==> src/rtl/mux_uart_multi_if.sv <==
// CPU-side register bus for the multi-channel UART.
// One-cycle strobed access, registered read data and interrupt outputs.
interface mux_uart_multi_if;
   logic       selected;
   logic [4:0] address;
   logic       write_en;
   logic [7:0] data_in;
   logic [7:0] data_out;
   logic       int_reqn;
   logic [3:0] irq_number;

   modport master (
      output selected, address, write_en, data_in,
      input  data_out, int_reqn, irq_number
   );

   modport slave (
      input  selected, address, write_en, data_in,
      output data_out, int_reqn, irq_number
   );
endinterface

==> src/rtl/mux_uart_multi.sv <==
// Up to four independent UART channels behind one register bus,
// each with RX/TX FIFOs and a prioritised interrupt output.
module mux_uart_multi #(
   parameter int CHANNELS   = 4,
   parameter int FIFO_DEPTH = 16,
   parameter int CLK_HZ     = 27_000_000
) (
   input  logic                clk,
   input  logic                reset,
   mux_uart_multi_if.slave     bus,
   input  logic [CHANNELS-1:0] uart_rx,
   output logic [CHANNELS-1:0] uart_tx
);

   localparam int AW = $clog2(FIFO_DEPTH);
   localparam int CW = AW + 1;
   localparam logic [CW-1:0] FULL = CW'(FIFO_DEPTH);

   localparam logic [2:0] REG_CTRL = 3'd0;
   localparam logic [2:0] REG_BAUD = 3'd1;
   localparam logic [2:0] REG_DATA = 3'd2;
   localparam logic [2:0] REG_STAT = 3'd3;
   localparam logic [2:0] REG_LVL  = 3'd4;
   localparam logic [2:0] REG_EN   = 3'd5;
   localparam logic [2:0] REG_CMD  = 3'd6;

   // Slow rates at high clk overflow the 16-bit counter; clamp them.
   function automatic logic [15:0] sat_div(input int baud);
      int d;
      d = CLK_HZ / baud;
      return (d > 65535) ? 16'hFFFF : d[15:0];
   endfunction

   localparam logic [15:0] DIV_TAB [8] = '{
      sat_div(75),   sat_div(300),  sat_div(1200),  sat_div(2400),
      sat_div(4800), sat_div(9600), sat_div(19200), sat_div(38400)
   };

   typedef enum logic [2:0] {
      T_IDLE, T_START, T_DATA, T_PAR, T_STOP, T_STOP2
   } tx_st_t;

   typedef enum logic [2:0] {
      R_IDLE, R_START, R_DATA, R_PAR, R_STOP
   } rx_st_t;

   logic [1:0] acc_ch;
   logic [2:0] acc_reg;
   assign acc_ch  = bus.address[4:3];
   assign acc_reg = bus.address[2:0];

   logic [7:0]          ch_rdata [CHANNELS];
   logic [3:0]          ch_lvl   [CHANNELS];
   logic [CHANNELS-1:0] ch_req;

   for (genvar g = 0; g < CHANNELS; g++) begin : gen_ch
      logic          hit, wr, rd;
      logic [4:0]    ctrl;
      logic [2:0]    baud;
      logic [3:0]    lvl;
      logic [1:0]    en;
      logic          ovr, ferr, perr;
      logic [7:0]    tx_mem [FIFO_DEPTH];
      logic [7:0]    rx_mem [FIFO_DEPTH];
      logic [AW-1:0] tx_wp, tx_rp, rx_wp, rx_rp;
      logic [CW-1:0] tx_cnt, rx_cnt;
      logic          tx_full, tx_empty, tx_idle;
      logic          tx_push, tx_push_ok, tx_load, tx_done;
      logic          rx_full, rx_empty;
      logic          rx_push, rx_push_ok, rx_pop_req, rx_pop;
      logic          tx_flush, rx_flush, clr_err, restore;
      tx_st_t        tx_st;
      logic [15:0]   tx_tmr, tx_dv;
      logic [7:0]    tx_sh, tx_head, tx_mask;
      logic [2:0]    tx_bit, tx_nb;
      logic          tx_pen, tx_two, tx_par, tx_line;
      rx_st_t        rx_st;
      logic [15:0]   rx_tmr, rx_dv;
      logic [7:0]    rx_sh;
      logic [2:0]    rx_bit, rx_nb;
      logic          rx_pen, rx_odd, rx_pbit, rx_s1, rx_s2;
      logic [7:0]    rdata;

      assign hit = bus.selected && (acc_ch == 2'(g));
      assign wr  = hit && bus.write_en;
      assign rd  = hit && !bus.write_en;

      assign tx_flush = wr && acc_reg == REG_CMD && bus.data_in[2];
      assign rx_flush = wr && acc_reg == REG_CMD && bus.data_in[1];
      assign clr_err  = wr && acc_reg == REG_CMD && bus.data_in[0];
      assign restore  = wr && acc_reg == REG_CMD && bus.data_in[3];

      assign tx_full  = tx_cnt == FULL;
      assign tx_empty = tx_cnt == '0;
      assign tx_idle  = tx_empty && tx_st == T_IDLE;
      assign tx_done  = tx_tmr == '0 &&
                        ((tx_st == T_STOP && !tx_two) || tx_st == T_STOP2);
      assign tx_load  = !tx_empty && (tx_st == T_IDLE || tx_done);
      assign tx_push  = wr && acc_reg == REG_DATA;
      assign tx_push_ok = tx_push && (!tx_full || tx_load);
      assign tx_head  = tx_mem[tx_rp];
      assign tx_mask  = 8'hFF >> (2'd3 - ctrl[2:1]);

      assign rx_full    = rx_cnt == FULL;
      assign rx_empty   = rx_cnt == '0;
      assign rx_push    = rx_st == R_STOP && rx_tmr == '0;
      assign rx_pop_req = rd && acc_reg == REG_DATA;
      // An empty FIFO still serves a byte arriving in the same cycle.
      assign rx_pop     = rx_pop_req && (!rx_empty || rx_push);
      assign rx_push_ok = rx_push && (!rx_full || rx_pop);

      always_comb begin
         rdata = 8'h00;
         case (acc_reg)
            REG_CTRL: rdata = {3'b000, ctrl};
            REG_BAUD: rdata = {5'b00000, baud};
            REG_DATA: rdata = rx_empty ? (rx_push ? rx_sh : 8'h00)
                                       : rx_mem[rx_rp];
            REG_STAT: rdata = {2'b00, perr, ferr, ovr,
                               tx_idle, !tx_full, !rx_empty};
            REG_LVL:  rdata = {4'b0000, lvl};
            REG_EN:   rdata = {6'b000000, en};
            default:  rdata = 8'h00;
         endcase
      end

      assign ch_rdata[g] = rdata;
      assign ch_lvl[g]   = lvl;
      assign ch_req[g]   = (en[0] && !rx_empty) || (en[1] && tx_idle);
      assign uart_tx[g]  = tx_line;

      always_ff @(posedge clk) begin
         if (tx_push_ok && !tx_flush) tx_mem[tx_wp] <= bus.data_in;
         if (rx_push_ok && !rx_flush) rx_mem[rx_wp] <= rx_sh;
      end

      always_ff @(posedge clk) begin
         if (reset) begin
            ctrl   <= 5'h0C;
            baud   <= 3'd5;
            lvl    <= '0;
            en     <= '0;
            ovr    <= 1'b0;
            ferr   <= 1'b0;
            perr   <= 1'b0;
            tx_wp  <= '0;
            tx_rp  <= '0;
            tx_cnt <= '0;
            rx_wp  <= '0;
            rx_rp  <= '0;
            rx_cnt <= '0;
         end else begin
            if (wr) begin
               case (acc_reg)
                  REG_CTRL: ctrl <= bus.data_in[4:0];
                  REG_BAUD: baud <= bus.data_in[2:0];
                  REG_LVL:  lvl  <= bus.data_in[3:0];
                  REG_EN:   en   <= bus.data_in[1:0];
                  default:  ;
               endcase
            end
            if (restore) begin
               ctrl <= 5'h0C;
               baud <= 3'd5;
               lvl  <= '0;
               en   <= '0;
            end
            if (clr_err) begin
               ovr  <= 1'b0;
               ferr <= 1'b0;
               perr <= 1'b0;
            end
            if (rx_push && !rx_push_ok && !rx_flush) ovr <= 1'b1;
            if (rx_push) begin
               if (!rx_s2) ferr <= 1'b1;
               if (rx_pen && ((^rx_sh) ^ rx_odd) != rx_pbit) perr <= 1'b1;
            end
            if (tx_flush) begin
               tx_rp  <= tx_wp;
               tx_cnt <= '0;
            end else begin
               if (tx_push_ok) tx_wp <= tx_wp + AW'(1);
               if (tx_load)    tx_rp <= tx_rp + AW'(1);
               tx_cnt <= tx_cnt + CW'(tx_push_ok) - CW'(tx_load);
            end
            if (rx_flush) begin
               rx_rp  <= rx_wp;
               rx_cnt <= '0;
            end else begin
               if (rx_push_ok) rx_wp <= rx_wp + AW'(1);
               if (rx_pop)     rx_rp <= rx_rp + AW'(1);
               rx_cnt <= rx_cnt + CW'(rx_push_ok) - CW'(rx_pop);
            end
         end
      end

      // Frame settings are latched at load so mid-frame writes wait.
      always_ff @(posedge clk) begin
         if (reset) begin
            tx_st   <= T_IDLE;
            tx_line <= 1'b1;
            tx_tmr  <= '0;
            tx_dv   <= '0;
            tx_sh   <= '0;
            tx_bit  <= '0;
            tx_nb   <= '0;
            tx_pen  <= 1'b0;
            tx_two  <= 1'b0;
            tx_par  <= 1'b0;
         end else if (tx_load) begin
            tx_st   <= T_START;
            tx_line <= 1'b0;
            tx_dv   <= DIV_TAB[baud];
            tx_tmr  <= DIV_TAB[baud] - 16'd1;
            tx_sh   <= tx_head & tx_mask;
            tx_bit  <= '0;
            tx_nb   <= {1'b0, ctrl[2:1]} + 3'd4;
            tx_pen  <= ctrl[3];
            tx_two  <= ctrl[4];
            tx_par  <= (^(tx_head & tx_mask)) ^ ctrl[0];
         end else if (tx_st != T_IDLE) begin
            if (tx_tmr != '0) begin
               tx_tmr <= tx_tmr - 16'd1;
            end else begin
               tx_tmr <= tx_dv - 16'd1;
               unique case (tx_st)
                  T_START: begin
                     tx_st   <= T_DATA;
                     tx_line <= tx_sh[0];
                  end
                  T_DATA: begin
                     if (tx_bit == tx_nb) begin
                        tx_st   <= tx_pen ? T_PAR : T_STOP;
                        tx_line <= tx_pen ? tx_par : 1'b1;
                     end else begin
                        tx_bit  <= tx_bit + 3'd1;
                        tx_sh   <= tx_sh >> 1;
                        tx_line <= tx_sh[1];
                     end
                  end
                  T_PAR: begin
                     tx_st   <= T_STOP;
                     tx_line <= 1'b1;
                  end
                  T_STOP:  tx_st <= tx_two ? T_STOP2 : T_IDLE;
                  T_STOP2: tx_st <= T_IDLE;
                  default: tx_st <= T_IDLE;
               endcase
            end
         end
      end

      always_ff @(posedge clk) begin
         if (reset) begin
            rx_s1   <= 1'b1;
            rx_s2   <= 1'b1;
            rx_st   <= R_IDLE;
            rx_tmr  <= '0;
            rx_dv   <= '0;
            rx_sh   <= '0;
            rx_bit  <= '0;
            rx_nb   <= '0;
            rx_pen  <= 1'b0;
            rx_odd  <= 1'b0;
            rx_pbit <= 1'b0;
         end else begin
            rx_s1 <= uart_rx[g];
            rx_s2 <= rx_s1;
            if (rx_st == R_IDLE) begin
               if (!rx_s2) begin
                  rx_st  <= R_START;
                  rx_dv  <= DIV_TAB[baud];
                  rx_tmr <= (DIV_TAB[baud] >> 1) - 16'd1;
                  rx_nb  <= {1'b0, ctrl[2:1]} + 3'd4;
                  rx_pen <= ctrl[3];
                  rx_odd <= ctrl[0];
                  rx_sh  <= '0;
                  rx_bit <= '0;
               end
            end else if (rx_tmr != '0) begin
               rx_tmr <= rx_tmr - 16'd1;
            end else begin
               rx_tmr <= rx_dv - 16'd1;
               unique case (rx_st)
                  R_START: rx_st <= rx_s2 ? R_IDLE : R_DATA;
                  R_DATA: begin
                     rx_sh[rx_bit] <= rx_s2;
                     if (rx_bit == rx_nb) begin
                        rx_st <= rx_pen ? R_PAR : R_STOP;
                     end else begin
                        rx_bit <= rx_bit + 3'd1;
                     end
                  end
                  R_PAR: begin
                     rx_pbit <= rx_s2;
                     rx_st   <= R_STOP;
                  end
                  R_STOP:  rx_st <= R_IDLE;
                  default: rx_st <= R_IDLE;
               endcase
            end
         end
      end
   end

   logic [7:0] rd_mux;
   logic [3:0] win_lvl;

   always_comb begin
      rd_mux = 8'h00;
      for (int i = 0; i < CHANNELS; i++) begin
         if (acc_ch == 2'(i)) rd_mux = ch_rdata[i];
      end
   end

   // Scan high to low so the lowest-numbered requester wins.
   always_comb begin
      win_lvl = 4'd0;
      for (int i = CHANNELS - 1; i >= 0; i--) begin
         if (ch_req[i]) win_lvl = ch_lvl[i];
      end
   end

   always_ff @(posedge clk) begin
      if (reset) begin
         bus.data_out   <= 8'h00;
         bus.int_reqn   <= 1'b1;
         bus.irq_number <= 4'd0;
      end else begin
         if (bus.selected && !bus.write_en) bus.data_out <= rd_mux;
         bus.int_reqn   <= ~|ch_req;
         bus.irq_number <= win_lvl;
      end
   end

endmodule

==> src/flat_wrapper.sv <==
// flat-port wrapper written by rule: the top's interface ports become plain ports
module mux_uart_multi_flat 
#(
   parameter int CHANNELS   = 4,
   parameter int FIFO_DEPTH = 16,
   parameter int CLK_HZ     = 27_000_000
)
  (clk, reset, uart_rx, uart_tx, bus_selected, bus_address, bus_write_en, bus_data_in, bus_data_out, bus_int_reqn, bus_irq_number);
  mux_uart_multi_if bus_i ();
  input  logic clk;
  input  logic reset;
  input  logic [CHANNELS-1:0] uart_rx;
  output logic [CHANNELS-1:0] uart_tx;
  input wire logic [$bits(bus_i.selected)-1:0] bus_selected;
  input wire logic [$bits(bus_i.address)-1:0] bus_address;
  input wire logic [$bits(bus_i.write_en)-1:0] bus_write_en;
  input wire logic [$bits(bus_i.data_in)-1:0] bus_data_in;
  output wire logic [$bits(bus_i.data_out)-1:0] bus_data_out;
  output wire logic [$bits(bus_i.int_reqn)-1:0] bus_int_reqn;
  output wire logic [$bits(bus_i.irq_number)-1:0] bus_irq_number;
  assign bus_i.selected = bus_selected;
  assign bus_i.address = bus_address;
  assign bus_i.write_en = bus_write_en;
  assign bus_i.data_in = bus_data_in;
  assign bus_data_out = bus_i.data_out;
  assign bus_int_reqn = bus_i.int_reqn;
  assign bus_irq_number = bus_i.irq_number;
  mux_uart_multi #(.CHANNELS(CHANNELS), .FIFO_DEPTH(FIFO_DEPTH), .CLK_HZ(CLK_HZ)) u_core (.clk(clk), .reset(reset), .bus(bus_i), .uart_rx(uart_rx), .uart_tx(uart_tx));
endmodule
==> config.mk <==
export PLATFORM = ihp-sg13g2
export DESIGN_NAME = mux_uart_multi_flat
export DESIGN_NICKNAME = d
export VERILOG_FILES = /design/src/rtl/mux_uart_multi_if.sv /design/src/rtl/mux_uart_multi.sv /design/src/flat_wrapper.sv
export SDC_FILE = /design/constraint.sdc
export NUM_CORES = 2
export LEC_CHECK = 0
export ABC_AREA = 1
export BUFFER_PORTS_ARGS = -buffer_cell sg13g2_buf_2
export CAP_MARGIN = 20
export CORE_MARGIN = 30
export CORE_UTILIZATION = 35
export DETAILED_ROUTE_END_ITERATION = 12
export PLACE_DENSITY = 0.64
export SLEW_MARGIN = 10
export SYNTH_ARGS = -nofsm -noshare
export SYNTH_HDL_FRONTEND = slang
export SYNTH_SLANG_ARGS = --single-unit
==> constraint.sdc <==
create_clock -name clk -period 1.9 [get_ports clk]
set_input_delay 0.38 -clock clk [delete_from_list [all_inputs] [get_ports clk]]
set_output_delay 0.38 -clock clk [all_outputs]
set_load 0.01 [all_outputs]
# Word-level counts from Yosys, hierarchy flattened
# Memory sizes are Yosys's and may differ from the RTL's. A register that Yosys moved wholly into a read port is not among the register bits.
# Index checks and enable logic that the tools add are counted.
# classes
n_addsub	72
n_lt_le_gt_ge	12
n_eq_ne	97
shifts	4
n_mux	280
bitwise	44
n_reduce_logical	318
# op_table
operator	n
$mux W16	32
$mux W8	48
$sub A16 B1 Y16 const B	20
$pmux W8 S6	4
$mux W3	52
$mux W4	36
$logic_not A16 Y1	8
$reduce_bool A16 Y1	8
$logic_and A1 B1 Y1	105
$mux W1	84
$reduce_and A3 Y1	24
$add A4 B1 Y4 const B	16
$reduce_xor A8 Y1	8
$sub A15 B1 Y16 const B	4
$reduce_and A2 Y1	28
$eq A3 B2 Y1 const B	18
$pmux W3 S4	4
$reduce_and A4 Y1	12
$reduce_bool A2 Y1	24
$eq A3 B3 Y1 const B	15
$add A5 B1 Y5	8
$eq A5 B5 Y1 const B	8
$logic_not A5 Y1	8
$ne A2 B1 Y1 const B	20
32 further kinds	233
# word_totals
ff_bits	613
ramBits	1024
rom_bits	512
inputBits	21
output_inout_bits	17
elab_cells	982
memories	12
# memory_table
memory	depth	word_bits	rd	rd_ports_with_merged_regs	wr	line	source
(no name shown)	8	16	1	0	0	mux_uart_multi.sv:213	tx_dv <= DIV_TAB[baud];
(no name shown)	8	16	1	0	0	mux_uart_multi.sv:213	
(no name shown)	8	16	1	0	0	mux_uart_multi.sv:272	rx_dv <= DIV_TAB[baud];
(no name shown)	8	16	1	0	0	mux_uart_multi.sv:213	
u_core.gen_ch[0].rx_mem	16	8	1	1	1	mux_uart_multi.sv:64	logic [7:0] rx_mem [FIFO_DEPTH];
u_core.gen_ch[0].tx_mem	16	8	1	1	1	mux_uart_multi.sv:63	logic [7:0] tx_mem [FIFO_DEPTH];
6 more memories	--	--	--	--	--	--	

# Depth between registers and ports, before layout
# logic_depth
depth_word	11
mapped_depth	24
depth_no_buf	20

# Worst setup path before layout
# Ideal clock, no wire load.
# synth_timing
path_type	input-to-reg
start	input bus_address[0]
end	memory u_core.gen_ch[3].rx_mem[2][5]
setup_ns	0.121
t_arrival_ns	1.789
t_required_ns	1.779
slack_ns	-0.010
cell_stages	20
path_buffers	9
path_cell_list	buf_1 nor3_2 buf_4 inv_4 nor2_2 nand3_1 buf_4 nand4_1 buf_2 nand2b_2 buf_4 nor2_2 buf_8 nand3_1 buf_4 nor2b_2 buf_8 buf_16 nor2_1 a21oi_2
# synth_via
elab_chain_len	8
elab_cells_between_ends	12
# synth_lines
element	line	source
start, declared	flat_wrapper.sv:15	input wire logic [$bits(bus_i.address)-1:0] bus_address;
$eq A3 B2 Y1	mux_uart_multi.sv:107	assign rx_pop_req = rd && acc_reg == REG_DATA;
$logic_and A1 B1 Y1	mux_uart_multi.sv:107	
$logic_and A1 B1 Y1	mux_uart_multi.sv:109	assign rx_pop = rx_pop_req && (!rx_empty || rx_push);
$logic_or A1 B1 Y1	mux_uart_multi.sv:110	assign rx_push_ok = rx_push && (!rx_full || rx_pop);
$logic_and A1 B1 Y1	mux_uart_multi.sv:110	
$logic_and A1 B1 Y1 (*)	mux_uart_multi.sv:134	if (rx_push_ok && !rx_flush) rx_mem[rx_wp] <= rx_sh;
$mux W1 (*)	mux_uart_multi.sv:134	
$mux W1 (implied by the code) (*)	mux_uart_multi.sv:134	
end, declared	mux_uart_multi.sv:64	
# Mark *: on every way between the ends. The rest lies on a longest branch, timed or not.

# Worst setup path in the final report
# layout_timing
start	register u_core.gen_ch[3].rx_tmr[3]
end	memory u_core.gen_ch[3].rx_mem[4][4]
# layout_via
elab_chain_len	9
# layout_lines
element	line	source
start, declared	mux_uart_multi.sv:78	logic [15:0] rx_tmr, rx_dv;
start signal, assigned	mux_uart_multi.sv:273	rx_tmr <= (DIV_TAB[baud] >> 1) - 16'd1;
start signal, assigned	mux_uart_multi.sv:281	rx_tmr <= rx_tmr - 16'd1;
start signal, assigned	mux_uart_multi.sv:283	rx_tmr <= rx_dv - 16'd1;
$logic_not A16 Y1 (*)	mux_uart_multi.sv:106	assign rx_push = rx_st == R_STOP && rx_tmr == '0;
$logic_and A1 B1 Y1 (*)	mux_uart_multi.sv:106	
$logic_or A1 B1 Y1	mux_uart_multi.sv:109	
$logic_and A1 B1 Y1	mux_uart_multi.sv:109	
$logic_or A1 B1 Y1	mux_uart_multi.sv:110	
$logic_and A1 B1 Y1 (*)	mux_uart_multi.sv:110	
$logic_and A1 B1 Y1 (*)	mux_uart_multi.sv:134	
$mux W1 (*)	mux_uart_multi.sv:134	
$mux W1 (implied by the code) (*)	mux_uart_multi.sv:134	
# Marks and branches as above.

==> results_dict.tcl <==
set metrics [dict create \
    outcome "finished, violations left" \
    violations "max-fanout violations, negative setup slack" \
    synthCells 10600 \
    post_dp_cell_area_sq_um 176000 \
    drc 0 \
    rows 178 \
    diodes 0 \
    synth_top_area_frac 0.513 \
    fin_hold_ws_ns 0.168 \
    critPathRequiredTime_ns 2.23 \
    syn2layout_area_growth_pct 20.9 \
    clk_pin_slew_worst_paths_ns 0.03 \
    worstHoldStart "uart_rx[3]" \
    drtIter0Drc 3632 \
    timing_hold_violations_final 0 \
    finalInstanceArea_sq_um 192000 \
    swShare 0.237 \
    wl_metal2_mm 166 \
    n_tap_cell 0 \
    dpl.hpwl_mm 251 \
    synth_area_leader_cell "dfrbpq_1" \
    fmax_ghz 0.514 \
    combPwrFrac 0.190 \
    syn_area_sq_um 159000 \
    whs_path_depth 2 \
    syn_area_per_cell_sq_um 15.0 \
    route.metal3.wl_mm 151 \
    cts_tree "done" \
    antenna_found_initial 4 \
    worst_pin_slew_ns 0.487 \
    synth_top_flop_cell "dfrbpq_1" \
    cpPeakStageDelay_ns 0.18 \
    slew_headroom 0.806 \
    finalWirelength_mm 326 \
    dp.cells 12800 \
    crit_chain "nor2_2 -> nand2_2 -> nor2_2 -> nand2_2 -> inv_8 -> nand3_1 -> buf_4 -> nand2_2 -> nand3_1 -> buf_4 -> nand4_1 -> buf_1 -> nand3_1 -> nor3_2 -> buf_8 -> nand2_2 -> buf_8 -> o21ai_1" \
    route.metal4.wl_mm 8.55 \
    routedWlPerCell_um 24.6 \
    crit_path_start_kind "flip-flop" \
    grt_pass1_wl_mm 496 \
    cap_violations 0 \
    setup_viol 71 \
    grt_pass1_vias 74100 \
    p_leak_uw 17.3 \
    setup_tns_ns -1.48 \
    fin_cells 13200 \
    dieArea_sq_um 538000 \
    grt-ovfl-total 0 \
    synth_common_cells "o21ai_1 (1,712), dfrbpq_1 (1,661), nand2_1 (1,526)" \
    io_pins 38 \
    die_h_um 733 \
    synth_cell_types 39 \
    critPathBufInv 6 \
    cts_root_buf "buf_16" \
    clk_latency_ns 0.47 \
    p_switching_uw 24700 \
    rr_worst_depth 18 \
    worstHoldEndpoint "u_core.gen_ch[3].rx_s1" \
    synthMostInstantiatedCell "o21ai_1" \
    via_per_inst 5.60 \
    gp_congestion 0.470 \
    netlist_top_cells_area "dfrbpq_1 (51%), o21ai_1 (9.8%), nand2_1 (7.0%)" \
    rsz0062_at_grt "true" \
    fin_crit_sh 1.02 \
    finalMaxSlewViolations 0 \
    worst_ep_arrival_time_ns 2.27 \
    core-area_sq_um 453000 \
    clock_tree.buffer_depth 4 \
    p_int_uw 79400 \
    ys_ff_latch 1661 \
    cts-buffers-inserted 257 \
    regArea_sq_um 81500 \
    post-route-min-period_ns 1.94 \
    final_antenna_net_count 0 \
    multiInputGateArea_sq_um 62600 \
    r2r-start "u_core.gen_ch[3].rx_tmr[3]" \
    drt_first_pass_iters 5 \
    ys_warn_count 1 \
    htreeDepth 5 \
    crit_fanout 8 \
    initial_utilization 0.350 \
    portBuffers 37 \
    die_x_um 733 \
    num_vias 74200 \
    skew_ns 0.0164 \
    ir_drop_uv 34600 \
    r2r_slack_ns -0.04 \
    grtUsageTotal 0.0756 \
    path_delay_family "simple AND/OR/NAND/NOR gates" \
    cpMaxStageDelayCell "dfrbpq_1" \
    fillers 27700 \
    finalNetCount 13300 \
    rr_endpoint "u_core.gen_ch[3].rx_mem[4][4]" \
    pwr_density_cell_nw_per_um2 543 \
    drv_fanout 1 \
    end_kind "flip-flop" \
    seq_power_share 0.505 \
    ys_seq_area_frac 0.513 \
    clockPowerShare 0.305 \
    cp_common_cell "nand2_2" \
    clock-sinks 1661 \
    fin_ws_ns -0.0443 \
    path_class "flip-flop to flip-flop" \
    dp_slack_ns -0.237 \
    layout-drive-gt1-share 0.118 \
    grt_max_degree 17 \
    hold_path_class "primary input to flip-flop" \
]
==> power groups by stage <==
stage	combinational [uW]	sequential [uW]	clock, uW
final	19800	52500	31700
after global routing	22200	52700	33300
after CTS	19000	52400	32000
after detailed placement	18800	52700	0
after global placement	18700	52700	0
after floorplan	14000	52200	0
==> through the flow <==
step | total power, uW | util
after global placement | 71400 | 0.388
after floorplan | 66200 | -
after detailed placement | 71500 | 0.388
final | 104000 | 0.424
after CTS | 103000 | 0.417
after global routing | 108000 | 0.424
==> area by class of cell <==
type	instances	share of cell area
inverters	886	0.0262
flip-flops and latches	1661	0.425
repair buffers	1774	0.0950
clock buffers	274	0.0647
tie cells	1661	0.0629
multi-input cells	6993	0.326
==> timing repair <==
action,CTS,global route
setup buffers,21,157
resized for setup,64,427
pin swaps,19,144
setup endpoints to repair,197,1084
hold endpoints to repair,4,0
hold buffers,4,0
==> metal layers <==
metal / global-route usage / vias up / part of all wire
Metal1: - / 39700 / -
Metal3: 0.131 / 1306 / 0.46
Metal5: 0.000112 / - / 0.00077
Metal2: 0.174 / 33200 / 0.51
Metal4: 0.000705 / 26 / 0.026
==> how the worst max path moves through the flow <==
stage	start	end	slack, ns	cells after the start
2_1_floorplan	bus_address[1]	u_core.gen_ch[3].rx_mem[2][5]	-0.002	21
3_3_place_gp	bus_address[1]	u_core.gen_ch[1].rx_mem[13][5]	-0.20	16
3_5_place_dp	bus_selected	u_core.gen_ch[1].rx_mem[13][4]	-0.24	15
4_1_cts	u_core.gen_ch[3].rx_tmr[14]	u_core.gen_ch[3].rx_mem[10][4]	-0.05	19
5_1_grt	u_core.gen_ch[3].rx_tmr[11]	u_core.gen_ch[3].rx_mem[14][2]	-0.21	19
6_report	u_core.gen_ch[3].rx_tmr[3]	u_core.gen_ch[3].rx_mem[4][4]	-0.04	18
==> state kept, by name, summed over array words and instances (netlist names), 20 cells and up, named ones only <==
| register | cells |
|---|---|
| u_core.gen_ch.tx_sh | 32 |
| u_core.gen_ch.rx_dv | 64 |
| u_core.gen_ch.tx_dv | 64 |
| u_core.gen_ch.rx_cnt | 20 |
| u_core.gen_ch.rx_sh | 32 |
| u_core.gen_ch.rx_tmr | 64 |
| u_core.gen_ch.ctrl | 20 |
| u_core.gen_ch.tx_tmr | 64 |
| u_core.gen_ch.tx_cnt | 20 |
| u_core.gen_ch.tx_mem | 512 |
| u_core.gen_ch.rx_mem | 512 |
==> placed cells by master, fill, tap and decap left out, drive strengths merged <==
cell type / n
inv: 886
dlygate4sd3: 4
a221oi: 38
tiehi: 1661
or3: 1
buf: 2044
nor4: 12
nand2: 1620
nor3: 204
xor2: 33
nand3: 662
nand4: 52
nand3b: 19
a21oi: 1101
a21o: 79
or2: 2
o21ai: 1712
nor2b: 72
mux2: 2
nand2b: 268
a22oi: 90
nor2: 875
xnor2: 118
and3: 6
and2: 27
dfrbpq: 1661
==> worst register-to-register path, stage by stage, from the launching register on <==
cell and delay, ns:
dfrbpq_1 0.18, nor2_2 0.06, nand2_2 0.06, nor2_2 0.08, nand2_2 0.13, inv_8 0.04, nand3_1 0.08, buf_4 0.11
nand2_2 0.04, nand3_1 0.08, buf_4 0.10, nand4_1 0.08, buf_1 0.09, nand3_1 0.11, nor3_2 0.13, buf_8 0.11
nand2_2 0.12, buf_8 0.14, o21ai_1 0.08
==> logic make-up (layout without fill, tap and decap cells) <==
group	count (synthesis)	after routing	share of synthesized area
compound gates	3020	3020	0.178
xor+xnor	151	151	0.0138
buf+inv	1910	2934	0.0979
flops	1661	1661	0.513
mux	2	2	0.000229
other cells	1	1661	0.0000457
simple gates	3820	3820	0.197
No activity file was read; power rests on OpenSTA's default activity.
